## src/rtl/dfi_phy_init_resp.sv

```systemverilog
// PHY-side responder for the DFI initialization handshake.
// Watches the controller's reset/CKE/init_start requests and checks the
// DRAM reset and CKE timing. It drives the DRAM RESET#/CKE pins and reports
// init_complete once a fixed calibration interval has elapsed.
// Every output is registered and changes one cycle after the input is sampled.
module dfi_phy_init_resp #(
  parameter int CNT_W           = 20,
  parameter int T_RESET_MIN_CYC = 80000,
  parameter int T_CKE_CYC       = 200000,
  parameter int T_CAL_CYC       = 512
) (
  input  logic       core_clk,
  input  logic       core_arstn,
  input  logic       dfi_reset_n,
  input  logic       dfi_cke,
  input  logic       dfi_init_start,
  output logic       dfi_init_complete,
  output logic       ddr_reset_n,
  output logic       ddr_cke,
  output logic       init_error,
  output logic [2:0] init_state
);

  typedef enum logic [2:0] {
    PWR_UP   = 3'd0,
    RST_HOLD = 3'd1,
    CKE_WAIT = 3'd2,
    STABLE   = 3'd3,
    CAL      = 3'd4,
    READY    = 3'd5,
    ERR      = 3'd6
  } state_e;

  localparam logic [CNT_W-1:0] CNT_MAX = '1;
  localparam logic [CNT_W-1:0] CNT_ONE = CNT_W'(1);
  localparam logic [CNT_W-1:0] RST_MIN = CNT_W'(T_RESET_MIN_CYC);
  localparam logic [CNT_W-1:0] CKE_MIN = CNT_W'(T_CKE_CYC);
  localparam logic [CNT_W-1:0] CAL_LEN = CNT_W'(T_CAL_CYC);

  // Timing parameters must fit the counter, otherwise the thresholds would truncate.
  if (CNT_W < 2 || CNT_W > 62) begin : g_bad_cnt_w
    $error("dfi_phy_init_resp: CNT_W out of range");
  end
  if (T_RESET_MIN_CYC < 0 || longint'(T_RESET_MIN_CYC) > longint'(CNT_MAX)) begin : g_bad_t_rst
    $error("dfi_phy_init_resp: T_RESET_MIN_CYC does not fit in CNT_W bits");
  end
  if (T_CKE_CYC < 0 || longint'(T_CKE_CYC) > longint'(CNT_MAX)) begin : g_bad_t_cke
    $error("dfi_phy_init_resp: T_CKE_CYC does not fit in CNT_W bits");
  end
  if (T_CAL_CYC < 0 || longint'(T_CAL_CYC) > longint'(CNT_MAX)) begin : g_bad_t_cal
    $error("dfi_phy_init_resp: T_CAL_CYC does not fit in CNT_W bits");
  end

  state_e           state_q;
  logic [CNT_W-1:0] cnt_q;
  logic [CNT_W-1:0] cnt_inc_d;
  logic             complete_q;
  logic             rstn_q;
  logic             cke_q;
  logic             err_q;

  // Saturating increment: a very long reset hold must never wrap back below the minimum.
  always_comb begin
    cnt_inc_d = (cnt_q == CNT_MAX) ? cnt_q : cnt_q + CNT_ONE;
  end

  // Init FSM. A controller reset request overrides every other condition.
  // The outputs are set on the transition edge, so they always match the new state.
  always_ff @(posedge core_clk or negedge core_arstn) begin
    if (!core_arstn) begin
      state_q    <= PWR_UP;
      cnt_q      <= '0;
      complete_q <= 1'b0;
      rstn_q     <= 1'b0;
      cke_q      <= 1'b0;
      err_q      <= 1'b0;
    end else if (!dfi_reset_n) begin
      state_q    <= RST_HOLD;
      cnt_q      <= (state_q == RST_HOLD) ? cnt_inc_d : CNT_ONE;
      complete_q <= 1'b0;
      rstn_q     <= 1'b0;
      cke_q      <= 1'b0;
    end else begin
      case (state_q)
        PWR_UP: begin
          // Stay here until the controller first asserts reset.
        end
        RST_HOLD: begin
          if (cnt_q >= RST_MIN) begin
            state_q <= CKE_WAIT;
            cnt_q   <= CNT_ONE;
            rstn_q  <= 1'b1;
          end else begin
            state_q <= ERR;
            err_q   <= 1'b1;
          end
        end
        CKE_WAIT: begin
          // Once the wait has elapsed, a CKE request is legal in the very same cycle.
          if (cnt_q >= CKE_MIN) begin
            state_q <= STABLE;
          end else if (dfi_cke) begin
            state_q <= ERR;
            err_q   <= 1'b1;
            rstn_q  <= 1'b0;
          end else begin
            cnt_q <= cnt_inc_d;
          end
        end
        STABLE: begin
          cke_q <= dfi_cke;
          if (dfi_init_start) begin
            state_q <= CAL;
            cnt_q   <= CNT_ONE;
          end
        end
        CAL: begin
          cke_q <= dfi_cke;
          if (!dfi_init_start) begin
            state_q <= STABLE;
          end else if (cnt_q >= CAL_LEN) begin
            state_q    <= READY;
            complete_q <= 1'b1;
          end else begin
            cnt_q <= cnt_inc_d;
          end
        end
        READY: begin
          cke_q <= dfi_cke;
        end
        ERR: begin
          // Only a new controller reset request leaves this state.
        end
        default: begin
          state_q    <= ERR;
          err_q      <= 1'b1;
          complete_q <= 1'b0;
          rstn_q     <= 1'b0;
          cke_q      <= 1'b0;
        end
      endcase
    end
  end

  assign dfi_init_complete = complete_q;
  assign ddr_reset_n       = rstn_q;
  assign ddr_cke           = cke_q;
  assign init_error        = err_q;
  assign init_state        = state_q;

endmodule

```

## config.mk

```make
export PLATFORM = ihp-sg13g2
export DESIGN_NAME = dfi_phy_init_resp
export DESIGN_NICKNAME = d
export VERILOG_FILES = /design/src/rtl/dfi_phy_init_resp.sv
export SDC_FILE = /design/constraint.sdc
export NUM_CORES = 1
export LEC_CHECK = 0
export ABC_AREA = 1
export BUFFER_PORTS_ARGS = -buffer_cell sg13g2_buf_1
export CAP_MARGIN = 20
export CORE_ASPECT_RATIO = 1.4
export CORE_MARGIN = 20
export CORE_UTILIZATION = 35
export CTS_BUF_LIST = sg13g2_buf_4 sg13g2_buf_8
export DETAILED_ROUTE_END_ITERATION = 6
export PLACE_DENSITY = 0.51
export SETUP_SLACK_MARGIN = 0.02
export SKIP_CTS_REPAIR_TIMING = 1
export SYNTH_ARGS = -nofsm -noshare
export SYNTH_HDL_FRONTEND = slang
export SYNTH_SLANG_ARGS = --single-unit
```

## constraint.sdc

```tcl
create_clock -name core_clk -period 2.23 [get_ports core_clk]
set_clock_uncertainty 0.2 [all_clocks]
set_input_delay 0.223 -clock core_clk [delete_from_list [all_inputs] [get_ports core_clk]]
set_output_delay 0.223 -clock core_clk [all_outputs]
set_load 0.03 [all_outputs]
```

==> qor.json, run 1 <==
{
  "route": {
    "wire_length_reported_by_the_detailed_router_um": 5740,
    "vias_per_cell": 5.660,
    "routed-wl-metal4_um": 71,
    "post-route-drc-count": 0,
    "dr.first_iter.drc_count": 87,
    "dr_total_vias": 1630,
    "ant_nets": 0,
    "post_drt_wl_per_cell_um": 19.93,
    "wl_metal2_um": 3397,
    "detailedRoute.firstPassIterationCount": 4,
    "wl_metal3_um": 2271
  },
  "worst_hold_path": {
    "timing.hold.worst.start": "dfi_cke",
    "worst_hold_path_type": "in -> reg"
  },
  "final_layout": {
    "flow.area_growth_from_synthesis_pct": 5.934,
    "layout.nets": 294,
    "layout_commonest_cell": "sg13g2_nand2_1",
    "drive_gt1_frac": 0.05208,
    "mostFrequentLayoutCells": "101 x sg13g2_nand2_1, 30 x sg13g2_inv_1, 27 x sg13g2_dfrbpq_1, 26 x sg13g2_nor2_1, 21 x sg13g2_buf_1",
    "n_antenna_cell": 0
  },
  "sta": {
    "tightestPinTransition_ns": 0.2659,
    "rsz0062_at_grt": "no",
    "finalCriticalPeriod_ns": 2.003,
    "timing_max_transition_violations_final": 0,
    "setup_viol": 0,
    "max_fanout_violation_count": 0,
    "setup_total_negative_slack_ns": 0,
    "finalHoldViolations": 0,
    "max_freq_ghz": 0.4992,
    "timing.final.crit_share": 0.8984,
    "slew_headroom": 0.8939
  },
  "synthesis": {
    "synthDominantCellAreaShare": 0.4043,
    "syn_area_um2": 3271,
    "netlist-cell-type-count": 24,
    "postSynthNetCount": 267,
    "ys_seq_elements": 27,
    "synth_top_cells_by_area": "sg13g2_dfrbpq_1 40%, sg13g2_nand2_1 22%, sg13g2_nor2_1 5.8%",
    "synth.largest_area_cell": "sg13g2_dfrbpq_1",
    "yosysWarningCount": 1,
    "synth_comb_area_leader": "simple AND/OR/NAND/NOR gates",
    "area_fraction_in_compound_gates_after_synthesis": 0.06375,
    "dominant_synthesized_flop_cell": "sg13g2_dfrbpq_1",
    "synth_mux_area_frac": 0,
    "post_synth_xor_area_fraction": 0.04881,
    "syn_inst": 262,
    "post_synthesis_simple_gate_area_fraction": 0.4116,
    "synth.yosys.seq_area_share": 0.4043,
    "syn_avg_cell_area_um2": 12.49
  },
  "worst_setup_path": {
    "worst_path_required_time_ns": 2.11,
    "slowest_delay_ns": 0.24,
    "path_max_fanout": 6,
    "cpLargestDelayFamily": "simple AND/OR/NAND/NOR gates",
    "cp_cell_sequence": "nand2_2 > nor3_2 > nand4_1 > nor3_2 > nand4_1 > nor3_2 > nand3_1 > buf_2 > nand2_1 > nand2_1 > nand2_1",
    "cpMaxStageDelayCell": "sg13g2_nand3_1",
    "worst_setup_path_startpoint": "cnt_q[0]",
    "crit_arrival_ns": 1.88,
    "crit_path_end_kind": "flip-flop",
    "criticalPathCategory": "reg -> reg",
    "critical_path.n_buffers_inverters": 1,
    "reg2reg_start": "cnt_q[0]",
    "startpoint_types": "flip-flop"
  },
  "power_and_ir_drop": {
    "total_power_uw": 1373,
    "power_per_cell_area_nw_per_um2": 396.3,
    "vdd_drop_max_v": 0.006821,
    "total_leakage_power_uw": 0.3469
  },
  "clock_network": {
    "clk_pin_slew_worst_paths_ns": 0.05,
    "clk_latency_ns": 0.20,
    "cts-htree-levels": 2,
    "number_of_clock_buffers_inserted_by_tritoncts": 5,
    "max-clock-path-buffers": 2,
    "tritoncts_clock_tree": "done",
    "cts_num_sinks": 27,
    "cts.root.buffer_cell": "sg13g2_buf_4"
  },
  "floorplanning": {
    "initial_utilization": 0.3679,
    "floorplan.die.height_um": 154.4,
    "die_outline_area_um2": 18790,
    "floorplan.die.width_um": 121.7,
    "rows": 29,
    "floorplan.tapcells": 0,
    "core_um2": 8892,
    "boundaryPins": 12
  },
  "placement": {
    "detailed_place_hpwl_um": 4556,
    "numPortBuffers": 11,
    "gpl.final_weighted_congestion": 0.4616
  },
  "grt": {
    "grt_max_degree": 9,
    "grt_pass1_wl_um": 9237,
    "first_global_vias": 1587,
    "track_usage": 0.04371,
    "grt_antenna_before_repair": 0,
    "grt_overflow_total": 0
  },
  "job": {
    "drv_cap": 0
  },
  "status": {
    "status": "finished clean"
  }
}
[report_power, final]
group / internal [µW] / switching (µW)
combinational: 135 / 285
sequential: 728 / 33.3
clock: 84.5 / 107
total: 948 / 425
[metrics by stage]
step | worst slack, ns | utilization | area (µm²) | hold WS, ns | instances
6_report | 0.2266 | 0.3897 | 3466 | 0.02281 | 288
5_1_grt | 0.04203 | 0.3897 | 3466 | 0.01518 | 288
4_1_cts | 0.2079 | 0.3897 | 3466 | 0.01045 | 288
3_3_place_gp | 0.2930 | 0.3809 | 3387 | 0.07502 | 282
2_1_floorplan | 0.4404 | - | 3271 | 0.07138 | 262
3_5_place_dp | 0.2462 | 0.3809 | 3387 | 0.08123 | 282
[synthesized netlist by cell type (3+ instances only)]
master,count
sg13g2_a21oi_1,5
sg13g2_a22oi_1,3
sg13g2_dfrbpq_1,27
sg13g2_inv_1,29
sg13g2_nand2_1,101
sg13g2_nand2_2,3
sg13g2_nand2b_1,10
sg13g2_nand3_1,13
sg13g2_nand4_1,4
sg13g2_nor2_1,26
sg13g2_nor3_1,3
sg13g2_nor3_2,3
sg13g2_o21ai_1,10
sg13g2_xnor2_1,11
[cell families (layout without fill, tap and decap cells)]
group / count (synthesis) / count (layout)
compound gates: 21 / 21
xor+xnor: 11 / 11
buf+inv: 34 / 60
simple gates: 169 / 169
flops: 27 / 27
[state kept, by name, indices dropped and copies added, names as in the netlist]
register           cells
cnt_q                 20
init_state             3
ddr_cke                1
ddr_reset_n            1
dfi_init_complete      1
init_error             1
[worst paths after layout]
check | to | slack [ns] | cells after the start
hold / removal | ddr_cke | 0.02 | 3
setup reg to reg | cnt_q[16] | 0.23 | 11
setup / recovery | cnt_q[16] | 0.23 | 11
max in group asynchronous | ddr_reset_n | 1.21 | 3
min in group asynchronous | cnt_q[0] | 0.15 | 1
hold reg to reg | init_error | 0.09 | 1
[final cells by class]
type	instances	area (µm²)
sequential	27	1323
clock buffer	5	72.58
timing repair buffer	24	185.1
clock inverter	1	5.443
fill	595	5427
inverter	30	165.1
multi-input combinational	201	1715
[worst min-delay path, stage by stage]
cell,delay (ns)
sg13g2_buf_1,0.07
sg13g2_nand3_1,0.05
sg13g2_nand2_1,0.04
[layer usage]
layer | track usage | part of all wire | vias to the layer above
Metal2 | 0.1167 | 0.59 | 719
Metal3 | 0.06353 | 0.40 | 15
Metal5 | 0 | 0 | -
Metal4 | 0 | 0.012 | 0
Metal1 | - | - | 896
No activity file was read; power rests on OpenSTA's default activity.
==> run 2: changes to the inputs <==
CORE_ASPECT_RATIO = unset   (was 1.4)
CORE_UTILIZATION = 62   (was 35)
GPL_TIMING_DRIVEN = 0   (was unset)
PLACE_DENSITY = 0.83   (was 0.51)
==> qor.json, run 2 (synthesized netlist as in run 1, its figures left out) <==
{
  "status": {
    "status": "finished clean"
  },
  "clock_network": {
    "max-clock-path-buffers": {"value": 2, "change": "unchanged"},
    "cts-htree-levels": {"value": 2, "change": "unchanged"},
    "cts_num_sinks": {"value": 27, "change": "unchanged"},
    "number_of_clock_buffers_inserted_by_tritoncts": {"value": 5, "change": "unchanged"},
    "clk_latency": {"value": 0.19, "unit": "ns", "change": "about the same"},
    "clk_pin_slew_worst_paths": {"value": 0.05, "unit": "ns", "change": "about the same"},
    "tritoncts_clock_tree": "done",
    "cts.root.buffer_cell": "sg13g2_buf_4"
  },
  "floorplanning": {
    "die_outline_area": {"value": 12690, "unit": "µm²", "change": "-32%"},
    "floorplan.die.width": {"value": 112.6, "unit": "µm", "change": "-7.5%"},
    "core": {"value": 4932, "unit": "µm²", "change": "-45%"},
    "boundaryPins": {"value": 12, "change": "unchanged"},
    "floorplan.die.height": {"value": 112.6, "unit": "µm", "change": "-27%"},
    "rows": {"value": 18, "change": "-38%"},
    "floorplan.tapcells": {"value": 0, "change": "unchanged"},
    "initial_utilization": {"value": 0.6634, "change": "+0.2955"}
  },
  "grt": {
    "grt_max_degree": {"value": 9, "change": "unchanged"},
    "track_usage": {"value": 0.06040, "change": "+0.01669"},
    "first_global_vias": {"value": 1632, "change": "+2.8%"},
    "grt_antenna_before_repair": {"value": 0, "change": "unchanged"},
    "grt_overflow_total": {"value": 0, "change": "unchanged"},
    "grt_pass1_wl": {"value": 8611, "unit": "µm", "change": "-6.8%"}
  },
  "sta": {
    "timing_max_transition_violations_final": {"value": 0, "change": "unchanged"},
    "rsz0062_at_grt": "no",
    "finalHoldViolations": {"value": 0, "change": "unchanged"},
    "max_fanout_violation_count": {"value": 0, "change": "unchanged"},
    "setup_viol": {"value": 0, "change": "unchanged"},
    "slew_headroom": {"value": 0.8920, "change": "-0.001916"},
    "tightestPinTransition": {"value": 0.2707, "unit": "ns", "change": "+0.004804 ns"},
    "worst_hold_slack": {"value": 0.03435, "unit": "ns", "change": "+0.01155 ns"},
    "finalCriticalPeriod": {"value": 2.096, "unit": "ns", "change": "+0.09257 ns"},
    "max_freq": {"value": 0.4771, "unit": "GHz", "change": "-4.4%"},
    "timing.final.crit_share": {"value": 0.9399, "change": "+0.04151"}
  },
  "worst_setup_path": {
    "reg2reg_to": "cnt_q[14]",
    "criticalPathCategory": "reg -> reg",
    "crit_path_end_kind": "flip-flop",
    "worst-r2r-cell-count": {"value": 13, "change": "+2"},
    "path_max_fanout": {"value": 8, "change": "+2"},
    "startpoint_types": "flip-flop",
    "worst_path_required_time": {"value": 2.11, "unit": "ns", "change": "about the same"},
    "reg2reg_start": "cnt_q[1]",
    "crit_arrival": {"value": 1.97, "unit": "ns", "change": "+0.09 ns"},
    "reg2reg_setup_slack": {"value": 0.13, "unit": "ns", "change": "-0.09 ns"}
  },
  "route": {
    "post_drt_wl_per_cell": {"value": 17.78, "unit": "µm", "change": "-11%"},
    "post-route-drc-count": {"value": 0, "change": "unchanged"},
    "wire_length_reported_by_the_detailed_router": {"value": 5245, "unit": "µm", "change": "-8.6%"},
    "dr_total_vias": {"value": 1670, "change": "+2.5%"},
    "ant_nets": {"value": 0, "change": "unchanged"},
    "detailedRoute.firstPassIterationCount": {"value": 4, "change": "unchanged"},
    "dr.first_iter.drc_count": {"value": 82, "change": "-5.7%"},
    "vias_per_cell": {"value": 5.661, "change": "about the same"}
  },
  "final_layout": {
    "layout_commonest_cell": "sg13g2_nand2_1",
    "layout.nets": {"value": 301, "change": "+2.4%"},
    "n_antenna_cell": {"value": 0, "change": "unchanged"},
    "flow.area_growth_from_synthesis_pct": 8.874,
    "mostFrequentLayoutCells": "101 x sg13g2_nand2_1, 30 x sg13g2_inv_1, 26 x sg13g2_buf_1, 25 x sg13g2_nor2_1, 25 x sg13g2_dfrbpq_1",
    "n_fill_cell": {"value": 242, "change": "-59%"},
    "registers.top_by_ff_count": "cnt_q",
    "drive_gt1_frac": {"value": 0.07119, "change": "+0.01910"},
    "largest_register_ff_count": {"value": 20, "change": "unchanged"},
    "design_area": {"value": 3562, "unit": "µm²", "change": "+2.8%"}
  },
  "placement": {
    "detailed_place_hpwl": {"value": 4014, "unit": "µm", "change": "-12%"},
    "gpl.final_weighted_congestion": {"value": 0.4635, "change": "+0.41%"},
    "numPortBuffers": {"value": 11, "change": "unchanged"},
    "dpl_cell_area": {"value": 3417, "unit": "µm²", "change": "+0.86%"}
  },
  "power_and_ir_drop": {
    "total_leakage_power": {"value": 0.1027, "unit": "µW", "change": "-70%"},
    "power_per_cell_area": {"value": 389.9, "unit": "nW/µm²", "change": "-1.6%"},
    "vdd_drop_max": {"value": 0.009454, "unit": "V", "change": "+39%"}
  },
  "worst_hold_path": {
    "worst_hold_path_type": "in -> reg",
    "timing.hold.worst.start": "dfi_cke",
    "whs_path_depth": {"value": 3, "change": "unchanged"},
    "hold_end": "ddr_cke"
  },
  "job": {
    "drv_cap": {"value": 0, "change": "unchanged"}
  }
}
-- run 2: cell types whose count changed in the layout (fill, tap and decap cells not counted), moves of 2 or more --
| cell | previous run | this run |
|---|---|---|
| sg13g2_buf_8 | 0 | 2 |
| sg13g2_buf_1 | 21 | 26 |
| sg13g2_dfrbpq_1 | 27 | 25 |
| sg13g2_dfrbpq_2 | 0 | 2 |
-- run 2: layout make-up --
class,instances,area (µm²),area share
plain buffers,4,68.95,0.01936
clock buffers,5,72.58,0.02038
clock inverters,1,5.443,0.001528
inverters,30,165.1,0.04636
multi-input cells,201,1724,0.4840
flip-flops and latches,27,1326,0.3724
repair buffers,27,199.6,0.05604
-- run 2: per-layer routing --
| layer | GRT usage | vias up | part of all wire | wire length [µm] |
|---|---|---|---|---|
| Metal1 | - | 903 | - | - |
| Metal2 | 0.1527 | 728 | 0.53 | 2757 |
| Metal3 | 0.09608 | 39 | 0.43 | 2252 |
| Metal4 | 0 | 0 | 0.045 | 235 |
| Metal5 | 0 | - | 0 | 0 |
-- run 2: per-stage QoR --
stage	worst slack, ns	setup TNS, ns	std cells	utilization	total power [µW]
after global placement	0.2104	0	273	0.6795	1181
after global routing	0.02115	0	295	0.7222	1466
after CTS	-0.04549	-0.2513	288	0.7086	1381
after floorplan	0.4404	0	262	-	1083
final	0.1340	0	295	0.7222	1389
after detailed placement	-0.02820	-0.08479	282	0.6928	1200
-- run 2: worst max-delay path, cell delays in order (launching register included) --
cell,delay (ns)
sg13g2_dfrbpq_2,0.21
sg13g2_nand2_2,0.08
sg13g2_nor3_2,0.14
sg13g2_nand4_1,0.23
sg13g2_nor3_2,0.19
sg13g2_nand4_1,0.20
sg13g2_nor3_2,0.16
sg13g2_nand3_1,0.12
sg13g2_buf_4,0.10
sg13g2_buf_8,0.07
sg13g2_buf_2,0.12
sg13g2_nand2_1,0.05
sg13g2_nand2_1,0.05
sg13g2_nand2_1,0.04
-- run 2: power breakdown --
part | switching, µW | internal, µW
logic | 291 | 153
registers | 34.0 | 731
clock network | 95.4 | 84.2
total | 420 | 968
-- run 2: how the worst max path moves through the flow --
stage / slack [ns] / depth (start not counted) / start / end
4_1_cts: -0.05 / 13 / cnt_q[1] / cnt_q[9]
2_1_floorplan: 0.44 / 12 / cnt_q[0] / cnt_q[14]
5_1_grt: 0.02 / 13 / cnt_q[1] / cnt_q[9]
3_5_place_dp: -0.03 / 13 / cnt_q[1] / cnt_q[9]
3_3_place_gp: 0.21 / 12 / cnt_q[1] / cnt_q[9]
6_report: 0.13 / 13 / cnt_q[1] / cnt_q[14]
